**src/rtl/array_divider_seq.sv**
```systemverilog
//==============================================================================
// Module      : array_divider_seq
// Description : Sequential restoring divider. Divides a 2*WIDTH-bit unsigned
//               dividend by a WIDTH-bit unsigned divisor, producing one
//               quotient bit per cycle (MSB first) behind valid/ready
//               handshakes on both the input and the result side.
// Revision    : 1.0 - initial release
//==============================================================================
`default_nettype none

module array_divider_seq #(
  parameter int WIDTH = 4
) (
  input  logic               clk,
  input  logic               rst,
  input  logic               in_valid,
  output logic               in_ready,
  input  logic [2*WIDTH-1:0] dividend,
  input  logic [WIDTH-1:0]   divisor,
  output logic               out_valid,
  input  logic               out_ready,
  output logic [2*WIDTH-1:0] quotient,
  output logic [WIDTH-1:0]   remainder,
  output logic               div_by_zero,
  output logic               busy
);

  localparam int QW = 2 * WIDTH;
  localparam int CW = (QW > 1) ? $clog2(QW) : 1;

  localparam logic [1:0] S_IDLE = 2'd0;
  localparam logic [1:0] S_BUSY = 2'd1;
  localparam logic [1:0] S_DONE = 2'd2;

  logic [1:0]       state_q, state_d;
  logic [QW-1:0]    dvd_q,   dvd_d;    // dividend bits still to be consumed, MSB first
  logic [WIDTH-1:0] dsr_q,   dsr_d;
  logic [WIDTH-1:0] rem_q,   rem_d;    // partial remainder, always < divisor
  logic [QW-1:0]    quot_q,  quot_d;   // quotient shift register
  logic [CW-1:0]    cnt_q,   cnt_d;
  logic             dbz_q,   dbz_d;

  // Shifted partial remainder needs one extra bit: {r, next bit} can reach
  // 2*divisor-1, which overflows WIDTH bits.
  logic [WIDTH:0]   r_shift;
  logic [WIDTH:0]   r_diff;
  logic             r_ge;

  // Restoring-division step and handshake-driven state transitions
  always_comb begin
    state_d = state_q;
    dvd_d   = dvd_q;
    dsr_d   = dsr_q;
    rem_d   = rem_q;
    quot_d  = quot_q;
    cnt_d   = cnt_q;
    dbz_d   = dbz_q;

    r_shift = {rem_q, dvd_q[QW-1]};
    r_diff  = r_shift - {1'b0, dsr_q};
    r_ge    = (r_shift >= {1'b0, dsr_q});

    case (state_q)
      S_IDLE: begin
        if (in_valid) begin
          dvd_d = dividend;
          dsr_d = divisor;
          rem_d = '0;
          if (divisor == '0) begin
            // Zero divisor short-circuits straight to a flagged result
            quot_d  = '1;
            dbz_d   = 1'b1;
            cnt_d   = '0;
            state_d = S_DONE;
          end else begin
            quot_d  = '0;
            dbz_d   = 1'b0;
            cnt_d   = CW'(QW - 1);
            state_d = S_BUSY;
          end
        end
      end

      S_BUSY: begin
        dvd_d  = dvd_q << 1;
        quot_d = {quot_q[QW-2:0], r_ge};
        // When r_shift < divisor its top bit is necessarily zero, so the
        // truncation to WIDTH bits is lossless in both branches.
        rem_d  = WIDTH'(r_ge ? r_diff : r_shift);
        if (cnt_q == '0) begin
          state_d = S_DONE;
        end else begin
          cnt_d = cnt_q - CW'(1);
        end
      end

      S_DONE: begin
        // Result registers hold until the consumer takes them; quotient and
        // remainder deliberately keep their value after the handshake.
        if (out_ready) begin
          dbz_d   = 1'b0;
          state_d = S_IDLE;
        end
      end

      default: begin
        state_d = S_IDLE;
      end
    endcase
  end

  // State and datapath registers with synchronous reset
  always_ff @(posedge clk) begin
    if (rst) begin
      state_q <= S_IDLE;
      dvd_q   <= '0;
      dsr_q   <= '0;
      rem_q   <= '0;
      quot_q  <= '0;
      cnt_q   <= '0;
      dbz_q   <= 1'b0;
    end else begin
      state_q <= state_d;
      dvd_q   <= dvd_d;
      dsr_q   <= dsr_d;
      rem_q   <= rem_d;
      quot_q  <= quot_d;
      cnt_q   <= cnt_d;
      dbz_q   <= dbz_d;
    end
  end

  assign in_ready    = (state_q == S_IDLE);
  assign busy        = (state_q == S_BUSY);
  assign out_valid   = (state_q == S_DONE);
  assign quotient    = quot_q;
  assign remainder   = rem_q;
  assign div_by_zero = dbz_q;

endmodule

`default_nettype wire

```
**config.mk**
```make
export PLATFORM = asap7
export DESIGN_NAME = array_divider_seq
export DESIGN_NICKNAME = d
export VERILOG_FILES = /design/src/rtl/array_divider_seq.sv
export SDC_FILE = /design/constraint.sdc
export NUM_CORES = 1
export LEC_CHECK = 0
export ABC_AREA = 1
export BUFFER_PORTS_ARGS = -buffer_cell BUFx4_ASAP7_75t_R
export CORE_MARGIN = 1.2
export CORE_UTILIZATION = 50
export CORNER = WC
export DETAILED_ROUTE_END_ITERATION = 12
export PLACE_DENSITY = 0.73
export SYNTH_ARGS = -nofsm -noshare
export SYNTH_HDL_FRONTEND = slang
export SYNTH_SLANG_ARGS = --single-unit
export TNS_END_PERCENT = 30
```
**constraint.sdc**
```tcl
# times in ps, capacitances in fF
create_clock -name clk -period 510 [get_ports clk]
set_input_delay 102 -clock clk [delete_from_list [all_inputs] [get_ports clk]]
set_output_delay 102 -clock clk [all_outputs]
set_load 10 [all_outputs]
```
# Word-level counts from Yosys, hierarchy flattened
# Index checks and enable logic that the tools add are counted.
[word_totals] register_bits=30 latchBits=0 ram_bits=0 romBits=0 in_bits=16 output_inout_bits=16 elab_cells=47 memories=0
[classes] n_addsub=2 n_mul=0 div_mod_pow=0 magnitude_cmp=1 eq_ne=6 shift=0 n_mux=21 bitwise=0 reduce_logical=10
[op_table] op="$pmux 8 s2" n=2
[op_table] op="$mux 8" n=3
[op_table] op="$mux 3" n=3
[op_table] op="$reduce_and 3->1" n=3
[op_table] op="$mux 2" n=4
[op_table] op="$mux 4" n=2
[op_table] op="$pmux 4 s2" n=1
[op_table] op="$pmux 2 s3" n=1
[op_table] op="$pmux 3 s2" n=1
[op_table] op="$ge 5x4->1" n=1
[op_table] op="$logic_not 4->1" n=1
[op_table] op="$ne 2x1->1 const B" n=2
[op_table] op="$ne 2x2->1 const B" n=2
[op_table] op="$reduce_and 2->1" n=2
[op_table] op="$reduce_bool 2->1" n=2
[op_table] op="$sub 4x4->4" n=1
[op_table] op="$logic_not 3->1" n=1
[op_table] op="$mux 1" n=3
[op_table] op="$sub 3x1->3 const B" n=1
[op_table] op="$eq 2x1->1 const B" n=1
[op_table] op="$eq 2x2->1 const B" n=1
[op_table] op="$logic_not 2->1" n=1
[op_table] op="$pmux 1 s2" n=1

# Depth between registers and ports, before layout
# Gate-level depths: netlist of the first run.
[depth] depth_word=4 depth_mapped=9 depth_no_buf=9

# Worst setup path before layout of the first run
# OpenSTA, ideal clock, no wires.
[synth_timing] path_type="reg-to-reg" from="register rem_q[0], in the netlist remainder[0]" to="register rem_q[3], in the netlist remainder[3]" setup_time_ps=29.9 arrival_ps=338.8 required_time_ps=480.1 path_slack_ps=141.4 stages_incl_launch_ff=10 path_buffers=1 period_less_slack_ps=368.6 path_cell_list="DFFHQNx1 > BUFx6f > INVx2 > NAND2x1 > NAND2x1 > AOI21x1 > XOR2x2 > NAND2x1 > NAND2x1 > AOI21x1"
[synth_via] elab_chain_cells=3 elab_cells_between_ends=4 classes_between="add/sub (1); order compare (1); mux (2)"
[synth_lines] element="start, declared" line="38" rtl="logic [WIDTH-1:0] rem_q, rem_d;"
[synth_lines] element="start signal, assigned" line="126" rtl="rem_q <= rem_d;"
[synth_lines] element="$sub 4x4->4 or $ge 5x4->1 (tied branches)" line="60, 61"
[synth_lines] element="$mux 4 (*)" line="89" rtl="rem_d = WIDTH'(r_ge ? r_diff : r_shift);"
[synth_lines] element="$pmux 4 s2 (*)" line="63" rtl="case (state_q)"
# Mark *: on every way between the ends. The rest lies on a longest branch, timed or not.
# A chain may end at the register's enable or synchronous reset.

# Final worst setup path of the first run
[layout_timing] from="register state_q[1]" to="output port busy"
[layout_via] elab_chain_cells=1
[layout_lines] element="start, declared" line="35" rtl="logic [1:0] state_q, state_d;"
[layout_lines] element="start signal, assigned" line="123" rtl="state_q <= state_d;"
[layout_lines] element="$eq 2x1->1" line="134" rtl="assign busy = (state_q == S_BUSY);"
[layout_lines] element="end, declared" line="25" rtl="output logic busy"
# Every way passes these cells.

==> impl_metrics.toml, run 1 <==
[layout]
area_growth_pct = 16.12
fillerInstances = 256
stdcell_area_sq_um = 29.71
drive_above_1_share_pct = 34.04
final_core_util_pct = 62.23
final_net_count = 253
final-instance-count-excl-fill = 285
antenna_cells_inserted = 0

[setup_path]
cp.required_ps = 408
timing.critical_path.to_type = "output port"
cp_data_arrival_time_ps = 344
worstPathMaxFanout = 10
worst_setup_path_start_kind = "flip-flop"
timing.setup.critical_path_class = "reg -> out"

[global_routing]
global_route_wire_length_before_repair_um = 732
grt_remaining_overflow = 0
gr-usage-m4_pct = 2.740
grt_start_max_net_pins = 18
number_of_global_route_vias_before_repair = 1680
groute.layer.m2.usage_pct = 13.95
track_usage_pct = 6.310
top_usage_layer = "M2"
grtUsagem3_pct = 11.90

[place]
placedCellCount = 277
preCtsSetupSlack_ps = 86.00
globalplace.congestion = 0.5482
placement.io_buffers = 31
place_hpwl_um = 339.9
detailed_place.area_sq_um = 29.09

[die]
chipHeight_um = 9.553
chipWidth_um = 9.553
start_util_pct = 53.59
top_level_ports = 32
die_footprint_sq_um = 91.26
fp-row-count = 25
design.core.area_sq_um = 47.75

[cts]
clock_tree_from_tritoncts = "done"
sink_count = 30
cts_resized = 0
cts-root-to-sink-buffers = 2
ctsHtreeMaxLevel = 2
cts-root-buf = "BUFx2"
clk_pin_slew_ps = 42
cts_buffers = 5
worstSkewPairLatency_ps = 73
holdBufCountCts = 0

[detailed_routing]
detailroute.via_count = 1726
wire_per_inst_um = 1.533
remaining_drc_errors = 0
routed_wl_um = 437
detail_route.first_pass.iterations = 2
dr.first_iter.drc_count = 24
ant_nets = 0
number_of_vias_per_cell = 6.056

[timing]
whs_ps = 72.01
timing.final.ws_setup_ps = 63.80
setup_viol = 0
max-slew-margin-rel_pct = 55.95
timing_max_transition_violations_final = 0
fin_worst_skew_ps = 6.517
rsz0062_at_grt = "false"
final.period_utilization_pct = 87.49
period_minus_slack_ps = 446.2
report.final.hold_viol_count = 0
timing_worst_slew_pin_value_ps = 141.0
maxClockFrequency_mhz = 2241
setup-tns-final_ps = 0

[synthesis]
postSynthAreaPerCell_sq_um = 0.1230
synth_nets = 225
async_flop_share_pct = 0
post_synth_main_area_contributors = "DFFHQNx1 (34%), NAND2x1 (13%), AOI21x1 (6.8%), AO21x1 (6.2%), AOI221x1 (5.6%)"
yosys_register_bits = 30
mappedNetlistArea_sq_um = 25.59
synth_area_leader_cell = "DFFHQNx1"
yosysUniqueCellTypes = 30
post_synth_inst_count = 208
synthFlopType = "DFFHQNx1"
synth.yosys.seq_area_share_pct = 34.19
yosysTopAreaCellShare_pct = 34.19
ys_warn_count = 1

[power]
power_density_nw_per_um2 = 5615
power.leakage_nw = 347.2
ir_worst_vdd_v = 0.001215
p_total_mw = 0.1668

[run_status]
status = "complete, no violations"

[min_path]
worstHoldPathType = "in -> reg"

[job]
max_cap_violations = 0
where the power goes:
part,internal [mW],switching [mW],total (mW)
Sequential,0.0641,0.00613,0.0704
Clock,0.0106,0.0168,0.0274
Combinational,0.0277,0.0412,0.0691
Total,0.102,0.0641,0.167
cells in the mapped netlist (2+ instances only):
cell	number
NAND2x1	39
DFFHQNx1	30
INVx1	24
AO21x1	18
AOI21x1	15
NOR2x1	13
OA21x2	8
AOI221x1	7
BUFx3	7
BUFx2	6
OA211x2	6
AND2x2	5
INVx2	5
OAI21x1	3
AND3x1	2
BUFx6f	2
INVx3	2
INVx4	2
XNOR2x2	2
XOR2x2	2
final timing paths:
kind / end / cells past startpoint / start / slack (ps)
worst max-delay path: busy / 3 / state_q[1] / 64
worst min-delay path: dsr_q[2] / 2 / divisor[2] / 72
worst max register to register: remainder[3] / 8 / remainder[0] / 115
worst min register to register: quotient[1] / 1 / quotient[1] / 90
state kept, by name, indices dropped and copies added (netlist names):
| signal | count |
|---|---|
| cnt_q | 3 |
| div_by_zero | 1 |
| dvd_q | 8 |
| remainder | 4 |
| state_q | 2 |
| quotient | 8 |
| dsr_q | 4 |
worst max-delay path, stage by stage (launching register included):
cell      delay, ps
DFFHQNx1        119
NAND2x2          47
INVx3            36
BUFx4            67
per-layer routing:
layer	up-vias	routed length (um)
M5	0	15
M3	75	205
M6	0	0
M4	18	41
M1	714	-
M7	-	0
M2	919	174
final cells by class:
type | instances | area [sq um] | area share [%]
inverter | 34 | 1.779 | 5.986
sequential | 30 | 8.748 | 29.44
multi-input combinational | 129 | 13.72 | 46.17
clock buffer | 6 | 0.4811 | 1.619
timing repair buffer | 36 | 3.528 | 11.87
tap | 50 | 1.458 | 4.907
layout by cell type (no fill, tap or decap), types with 2 or more instances in the layout:
master,instances
BUFx4,31
DFFHQNx1,30
INVx4,2
AOI21x1,15
INVx2,5
INVx3,2
XNOR2x2,2
AOI221x1,7
OA21x2,8
AND3x1,2
INVx1,24
OAI21x1,3
OA211x2,6
AND2x2,5
NOR2x1,13
BUFx2,10
XOR2x2,2
NAND2x1,39
AO21x1,18
what timing repair did:
action,in CTS,in global routing
setup buffers,0,2
endpoints found under the setup margin,1,1
pin swaps,1,1
kinds of logic after synthesis:
logic type      after synthesis  synth area share [%]
flops                        30                 34.19
compound gates               59                 26.89
fa+ha+maj                     1                0.7977
xor+xnor                      4                 2.507
simple gates                 65                 23.42
buf+inv                      49                 12.19
Note: power is estimated with default switching activity, not from simulation.
==> inputs of run 2 (changes only) <==
Settings changed: CORE_UTILIZATION 50 to 41, CTS_BUF_LIST set to BUFx8_ASAP7_75t_R, PLACE_DENSITY 0.73 to not set.
==> run 2 against run 1 <==
- combinational power decreased by 1%
- maximum frequency decreased by 9.4%
- register-to-register slack got worse by 7 ps
- first-iteration DRC count increased by 42%
- via count decreased by 2.9%
- hold slack improved by 13 ps
- final cell count increased by 1.8%
- clock skew decreased by 3.6 ps
- flip-flop and latch count unchanged
- global-route usage decreased by 0.98 points
- largest cell class unchanged
- highest routed layer unchanged
==> impl_metrics.toml, run 2 (synthesized netlist as in run 1, its figures left out) <==
[layout]
final_net_count = 250
drive_above_1_share_pct = 34.19
layout_commonest_cell = "NAND2x1"
stdcell_area_sq_um = 30.40
area_growth_pct = 18.80
final_core_util_pct = 51.35
layout.cells.most_common_list = "NAND2x1 (39), BUFx4 (31), DFFHQNx1 (30)"
antenna_cells_inserted = 0
final-instance-count-excl-fill = 290

[global_routing]
number_of_global_route_vias_before_repair = 1695
track_usage_pct = 5.333
global_route_wire_length_before_repair_um = 750
grt_start_max_net_pins = 21
grt_remaining_overflow = 0

[power]
power.share.switching_pct = 35.19
switching_power_mw = 0.06768
power_density_nw_per_um2 = 6326
clockPowerShare_pct = 27.8
ir_worst_vdd_v = 0.001831
power.leakage_nw = 359.7
power_frac_seq_pct = 36.8
p_total_mw = 0.1923
cellInternalPower_mw = 0.1243
comb_power_share_pct = 35.4

[detailed_routing]
detailroute.via_count = 1676
remaining_drc_errors = 0
number_of_vias_per_cell = 5.779
dr.first_iter.drc_count = 34
ant_nets = 0
detail_route.first_pass.iterations = 4
wire_per_inst_um = 1.503
routed_wl_um = 436

[setup_path]
worst_path_buf_inv = 2
cp_data_arrival_time_ps = 390
cp_slowest_cell = "DFFHQNx1"
cpPeakStageDelay_ps = 114
timing.setup.critical_path_class = "reg -> out"
worst_setup_path_start_kind = "flip-flop"
path_delay_family = "buffers and inverters"
reg2reg_setup_slack_ps = 107
worstPathMaxFanout = 15
rr_endpoint = "quotient[5]"
timing.critical_path.to_type = "output port"
r2r.worst_path.cells = 5
cp.required_ps = 408
cp_cell_sequence = "NAND2x2 > INVx3 > BUFx4"
reg2reg_from = "state_q[1]"

[cts]
ctsHtreeMaxLevel = 2
cts-root-to-sink-buffers = 2
cts_buffers = 5
clock_tree_from_tritoncts = "done"
clk_pin_slew_ps = 22
sink_count = 30
holdBufCountCts = 0
worstSkewPairLatency_ps = 66
cts-root-buf = "BUFx8"

[place]
globalplace.congestion = 0.5320
placement.io_buffers = 31
place_hpwl_um = 327.4
detailed_place.area_sq_um = 29.20
preCtsSetupSlack_ps = 85.74
placedCellCount = 282

[die]
design.core.area_sq_um = 59.19
chipHeight_um = 10.30
top_level_ports = 32
die_footprint_sq_um = 106.1
start_util_pct = 43.23
chipWidth_um = 10.30
fp-row-count = 28

[timing]
max-slew-margin-rel_pct = 56.10
whs_ps = 84.88
final.period_utilization_pct = 96.56
rsz0062_at_grt = "false"
setup_viol = 0
timing.final.ws_setup_ps = 17.56
timing_worst_slew_pin_value_ps = 140.5
fin_worst_skew_ps = 2.871
setup-tns-final_ps = 0
maxClockFrequency_mhz = 2031
report.final.hold_viol_count = 0
period_minus_slack_ps = 492.4
timing_max_transition_violations_final = 0

[min_path]
min_to = "remainder[3]"
min_from = "rst"
cell_depth_of_the_worst_min_delay_path = 2
worstHoldPathType = "in -> reg"

[job]
max_cap_violations = 0

[run_status]
status = "complete, no violations"
run 2: power by group through the flow:
stage	sequential, mW	clock (mW)	combinational [mW]
after floorplan	0.0716	0	0.0603
after global placement	0.0725	0	0.0686
after detailed placement	0.0725	0	0.0685
after CTS	0.0708	0.0540	0.0687
after global routing	0.0713	0.0566	0.0716
final	0.0707	0.0535	0.0681
run 2: worst max path at each step:
stage | from | to | slack, ps | cells after the start
after floorplan | remainder[0] | remainder[3] | 141 | 9
after global placement | state_q[1] | busy | 94 | 3
after detailed placement | state_q[1] | busy | 86 | 3
after CTS | state_q[1] | busy | 14 | 3
after global routing | state_q[1] | busy | 1 | 3
final | state_q[1] | busy | 18 | 3
run 2: final cells by class:
cell class	count	area [sq um]
clock buffer	6	1.050
clock inverter	2	0.1458
fill	343	28.80
inverter	34	1.779
multi-input combinational	129	13.73
sequential	30	8.748
tap	56	1.633
timing repair buffer	33	3.310
run 2: what timing repair did:
item / 4_1_cts / 5_1_grt
gates resized for setup: 0 / 0
setup endpoints to repair: 0 / 1
setup buffers: 0 / 0
run 2: metal layers:
metal | vias up | track usage, % | wire, um
M1 | 709 | - | -
M2 | 887 | 11.64 | 188
M3 | 59 | 10.13 | 202
M4 | 21 | 2.344 | 28
M5 | 0 | 1.889 | 16
M6 | 0 | 0 | 0
M7 | - | 0 | 0
==> inputs of run 3 (changes only) <==
Settings changed: ABC_AREA 1 to 0.
==> run 3 against run 2 <==
- critical path depth up 1
- final area shrank 6.5%
- setup slack better by 44 ps
- flip-flop and latch count unchanged
==> impl_metrics.toml, run 3 <==
[run_status]
status = "complete, no violations"

[detailed_routing]
wirelength_m2_um = 171
remaining_drc_errors = 0
wl_m3_um = 205
dr.first_iter.drc_count = 55
wire_per_inst_um = 1.693
detail_route.first_pass.iterations = 3
highest-signal-layer = "M5"
ant_nets = 0
routed_wl_um = 430
routed-wl-m4_um = 25
detailroute.via_count = 1633
number_of_vias_per_cell = 6.429

[synthesis]
yosys_register_bits = 30
yosysUniqueCellTypes = 33
synth_nets = 195
synthFlopType = "DFFHQNx1"
synth.top_cells.by_count = "DFFHQNx1 (30), OA211x2 (22), INVx1 (21), AOI211x1 (14), NAND2x1 (12)"
async_flop_share_pct = 0
post_synth_inst_count = 178
ys_warn_count = 1
synth.yosys.seq_area_share_pct = 36.61
post_synth_main_area_contributors = "DFFHQNx1 (37%), OA211x2 (11%), AOI211x1 (10%), NAND2x1 (4.4%), INVx1 (3.8%)"
synth_most_common_cell = "DFFHQNx1"
postSynthAreaPerCell_sq_um = 0.1343
yosysTopAreaCellShare_pct = 36.61
synth_area_leader_cell = "DFFHQNx1"
mappedNetlistArea_sq_um = 23.90

[timing]
timing_max_transition_violations_final = 0
setup_viol = 0
final.period_utilization_pct = 88.00
setup-tns-final_ps = 0
fin_worst_skew_ps = 2.323
max-slew-margin-rel_pct = 59.63
maxClockFrequency_mhz = 2228
period_minus_slack_ps = 448.8
report.final.hold_viol_count = 0
rsz0062_at_grt = "false"
whs_ps = 84.02
timing_worst_slew_pin_value_ps = 129.2

[layout]
antenna_cells_inserted = 0
fillerInstances = 283
drive_above_1_share_pct = 43.00
final_net_count = 216
layout.cells.most_common_list = "BUFx4 (31), DFFHQNx1 (30), INVx1 (22), OA211x2 (22), AOI211x1 (14)"
area.sequential_sq_um = 8.748
multiInputGateArea_sq_um = 12.55
area_growth_pct = 18.91
layout_commonest_cell = "BUFx4"

[cts]
clock_tree_from_tritoncts = "done"
cts_buffers = 5
cts-root-to-sink-buffers = 2
cts.repair_timing.setup_buffer_count = 0
holdBufCountCts = 0
cts_resized = 0
clk_pin_slew_ps = 20
ctsHtreeMaxLevel = 2
cts-root-buf = "BUFx8"
worstSkewPairLatency_ps = 66
sink_count = 30

[setup_path]
path_delay_family = "buffers and inverters"
r2r.worst_path.cells = 6
cp.required_ps = 408
setup.worst_path.end = "busy"
critical_path.most_common_cell = "INVx1"
cp_cell_sequence = "INVx1 > NAND2x1 > INVx1 > BUFx4"
rr_endpoint = "cnt_q[0]"
worst_path_buf_inv = 3
critical_path.startpoint = "state_q[0]"
cp_data_arrival_time_ps = 347
cpPeakStageDelay_ps = 106
worstPathMaxFanout = 7
timing.setup.critical_path_class = "reg -> out"
reg2reg_setup_slack_ps = 82
cp_slowest_cell = "DFFHQNx1"
path_depth = 4
reg2reg_from = "state_q[0]"
timing.critical_path.to_type = "output port"
worst_setup_path_start_kind = "flip-flop"

[global_routing]
grt_remaining_overflow = 0
track_usage_pct = 5.584
grt_start_max_net_pins = 28
number_of_global_route_vias_before_repair = 1611
global_route_wire_length_before_repair_um = 715

[die]
chipWidth_um = 10.03
design.core.area_sq_um = 55.11
fp-row-count = 27
start_util_pct = 43.36
chipHeight_um = 10.03
top_level_ports = 32
die_footprint_sq_um = 100.7

[power]
power_density_nw_per_um2 = 6385
ir_worst_vdd_v = 0.001280
power.leakage_nw = 333.5

[min_path]
worstHoldPathType = "reg -> reg"
cell_depth_of_the_worst_min_delay_path = 1
min_from = "dvd_q[6]"

[job]
max_cap_violations = 0

[place]
placement.io_buffers = 31
place_hpwl_um = 322.9
globalplace.congestion = 0.5192
-- run 3: worst min-delay path by stage --
stage and end:
2_1_floorplan dvd_q[4], 3_3_place_gp dvd_q[2], 3_5_place_dp dvd_q[6], 4_1_cts dvd_q[6], 5_1_grt dvd_q[3], 6_report dvd_q[6]
-- run 3: logic make-up after synthesis --
kind of cell / count (synthesis) / share of synthesized area, %
adders and majority gates: 1 / 0.8542
xor gates and xnor gates: 4 / 2.807
and+or+nand+nor: 37 / 14.34
DFF: 30 / 36.61
buffers and inverters: 42 / 10.86
AOI/OAI and AO/OA: 64 / 34.53
-- run 3: cell type report --
cell class / instances / share of cell area (%)
Tap cell: 54 / 5.541
Inverter: 23 / 3.746
Multi-Input combinational cell: 106 / 44.18
Sequential cell: 30 / 30.79
Clock inverter: 2 / 0.3592
Clock buffer: 6 / 3.694
Timing Repair Buffer: 33 / 11.70
-- run 3: power by group --
group          internal (mW)  switching, mW
clock                 0.0318         0.0198
sequential            0.0647        0.00564
combinational         0.0268         0.0324
-- run 3: per-layer routing --
metal	up-vias	global-route usage (%)
M7	-	0
M6	0	0
M5	0	2.866
M4	25	1.989
M3	73	10.92
M2	881	11.48
M1	654	-
-- run 3: worst reg2reg max path: stages (launching register included) --
cell      delay (ps)
DFFHQNx1         106
INVx1             55
NAND2x1           39
BUFx3             74
OA21x2            76
OAI21x1           19
OA211x2           55
-- run 3: metrics by stage --
step                      instances  cell area, sq um  utilization [%]  setup WS, ps  total power [mW]
after floorplan                 178             23.90                -         61.51            0.1229
final                           254             28.42            51.56         61.18            0.1814
after CTS                       254             28.42            51.56         57.08            0.1824
after detailed placement        246             27.26            49.47         90.20            0.1317
after global placement          246             27.26            49.47         99.76            0.1313
after global routing            254             28.42            51.56         40.35            0.1869
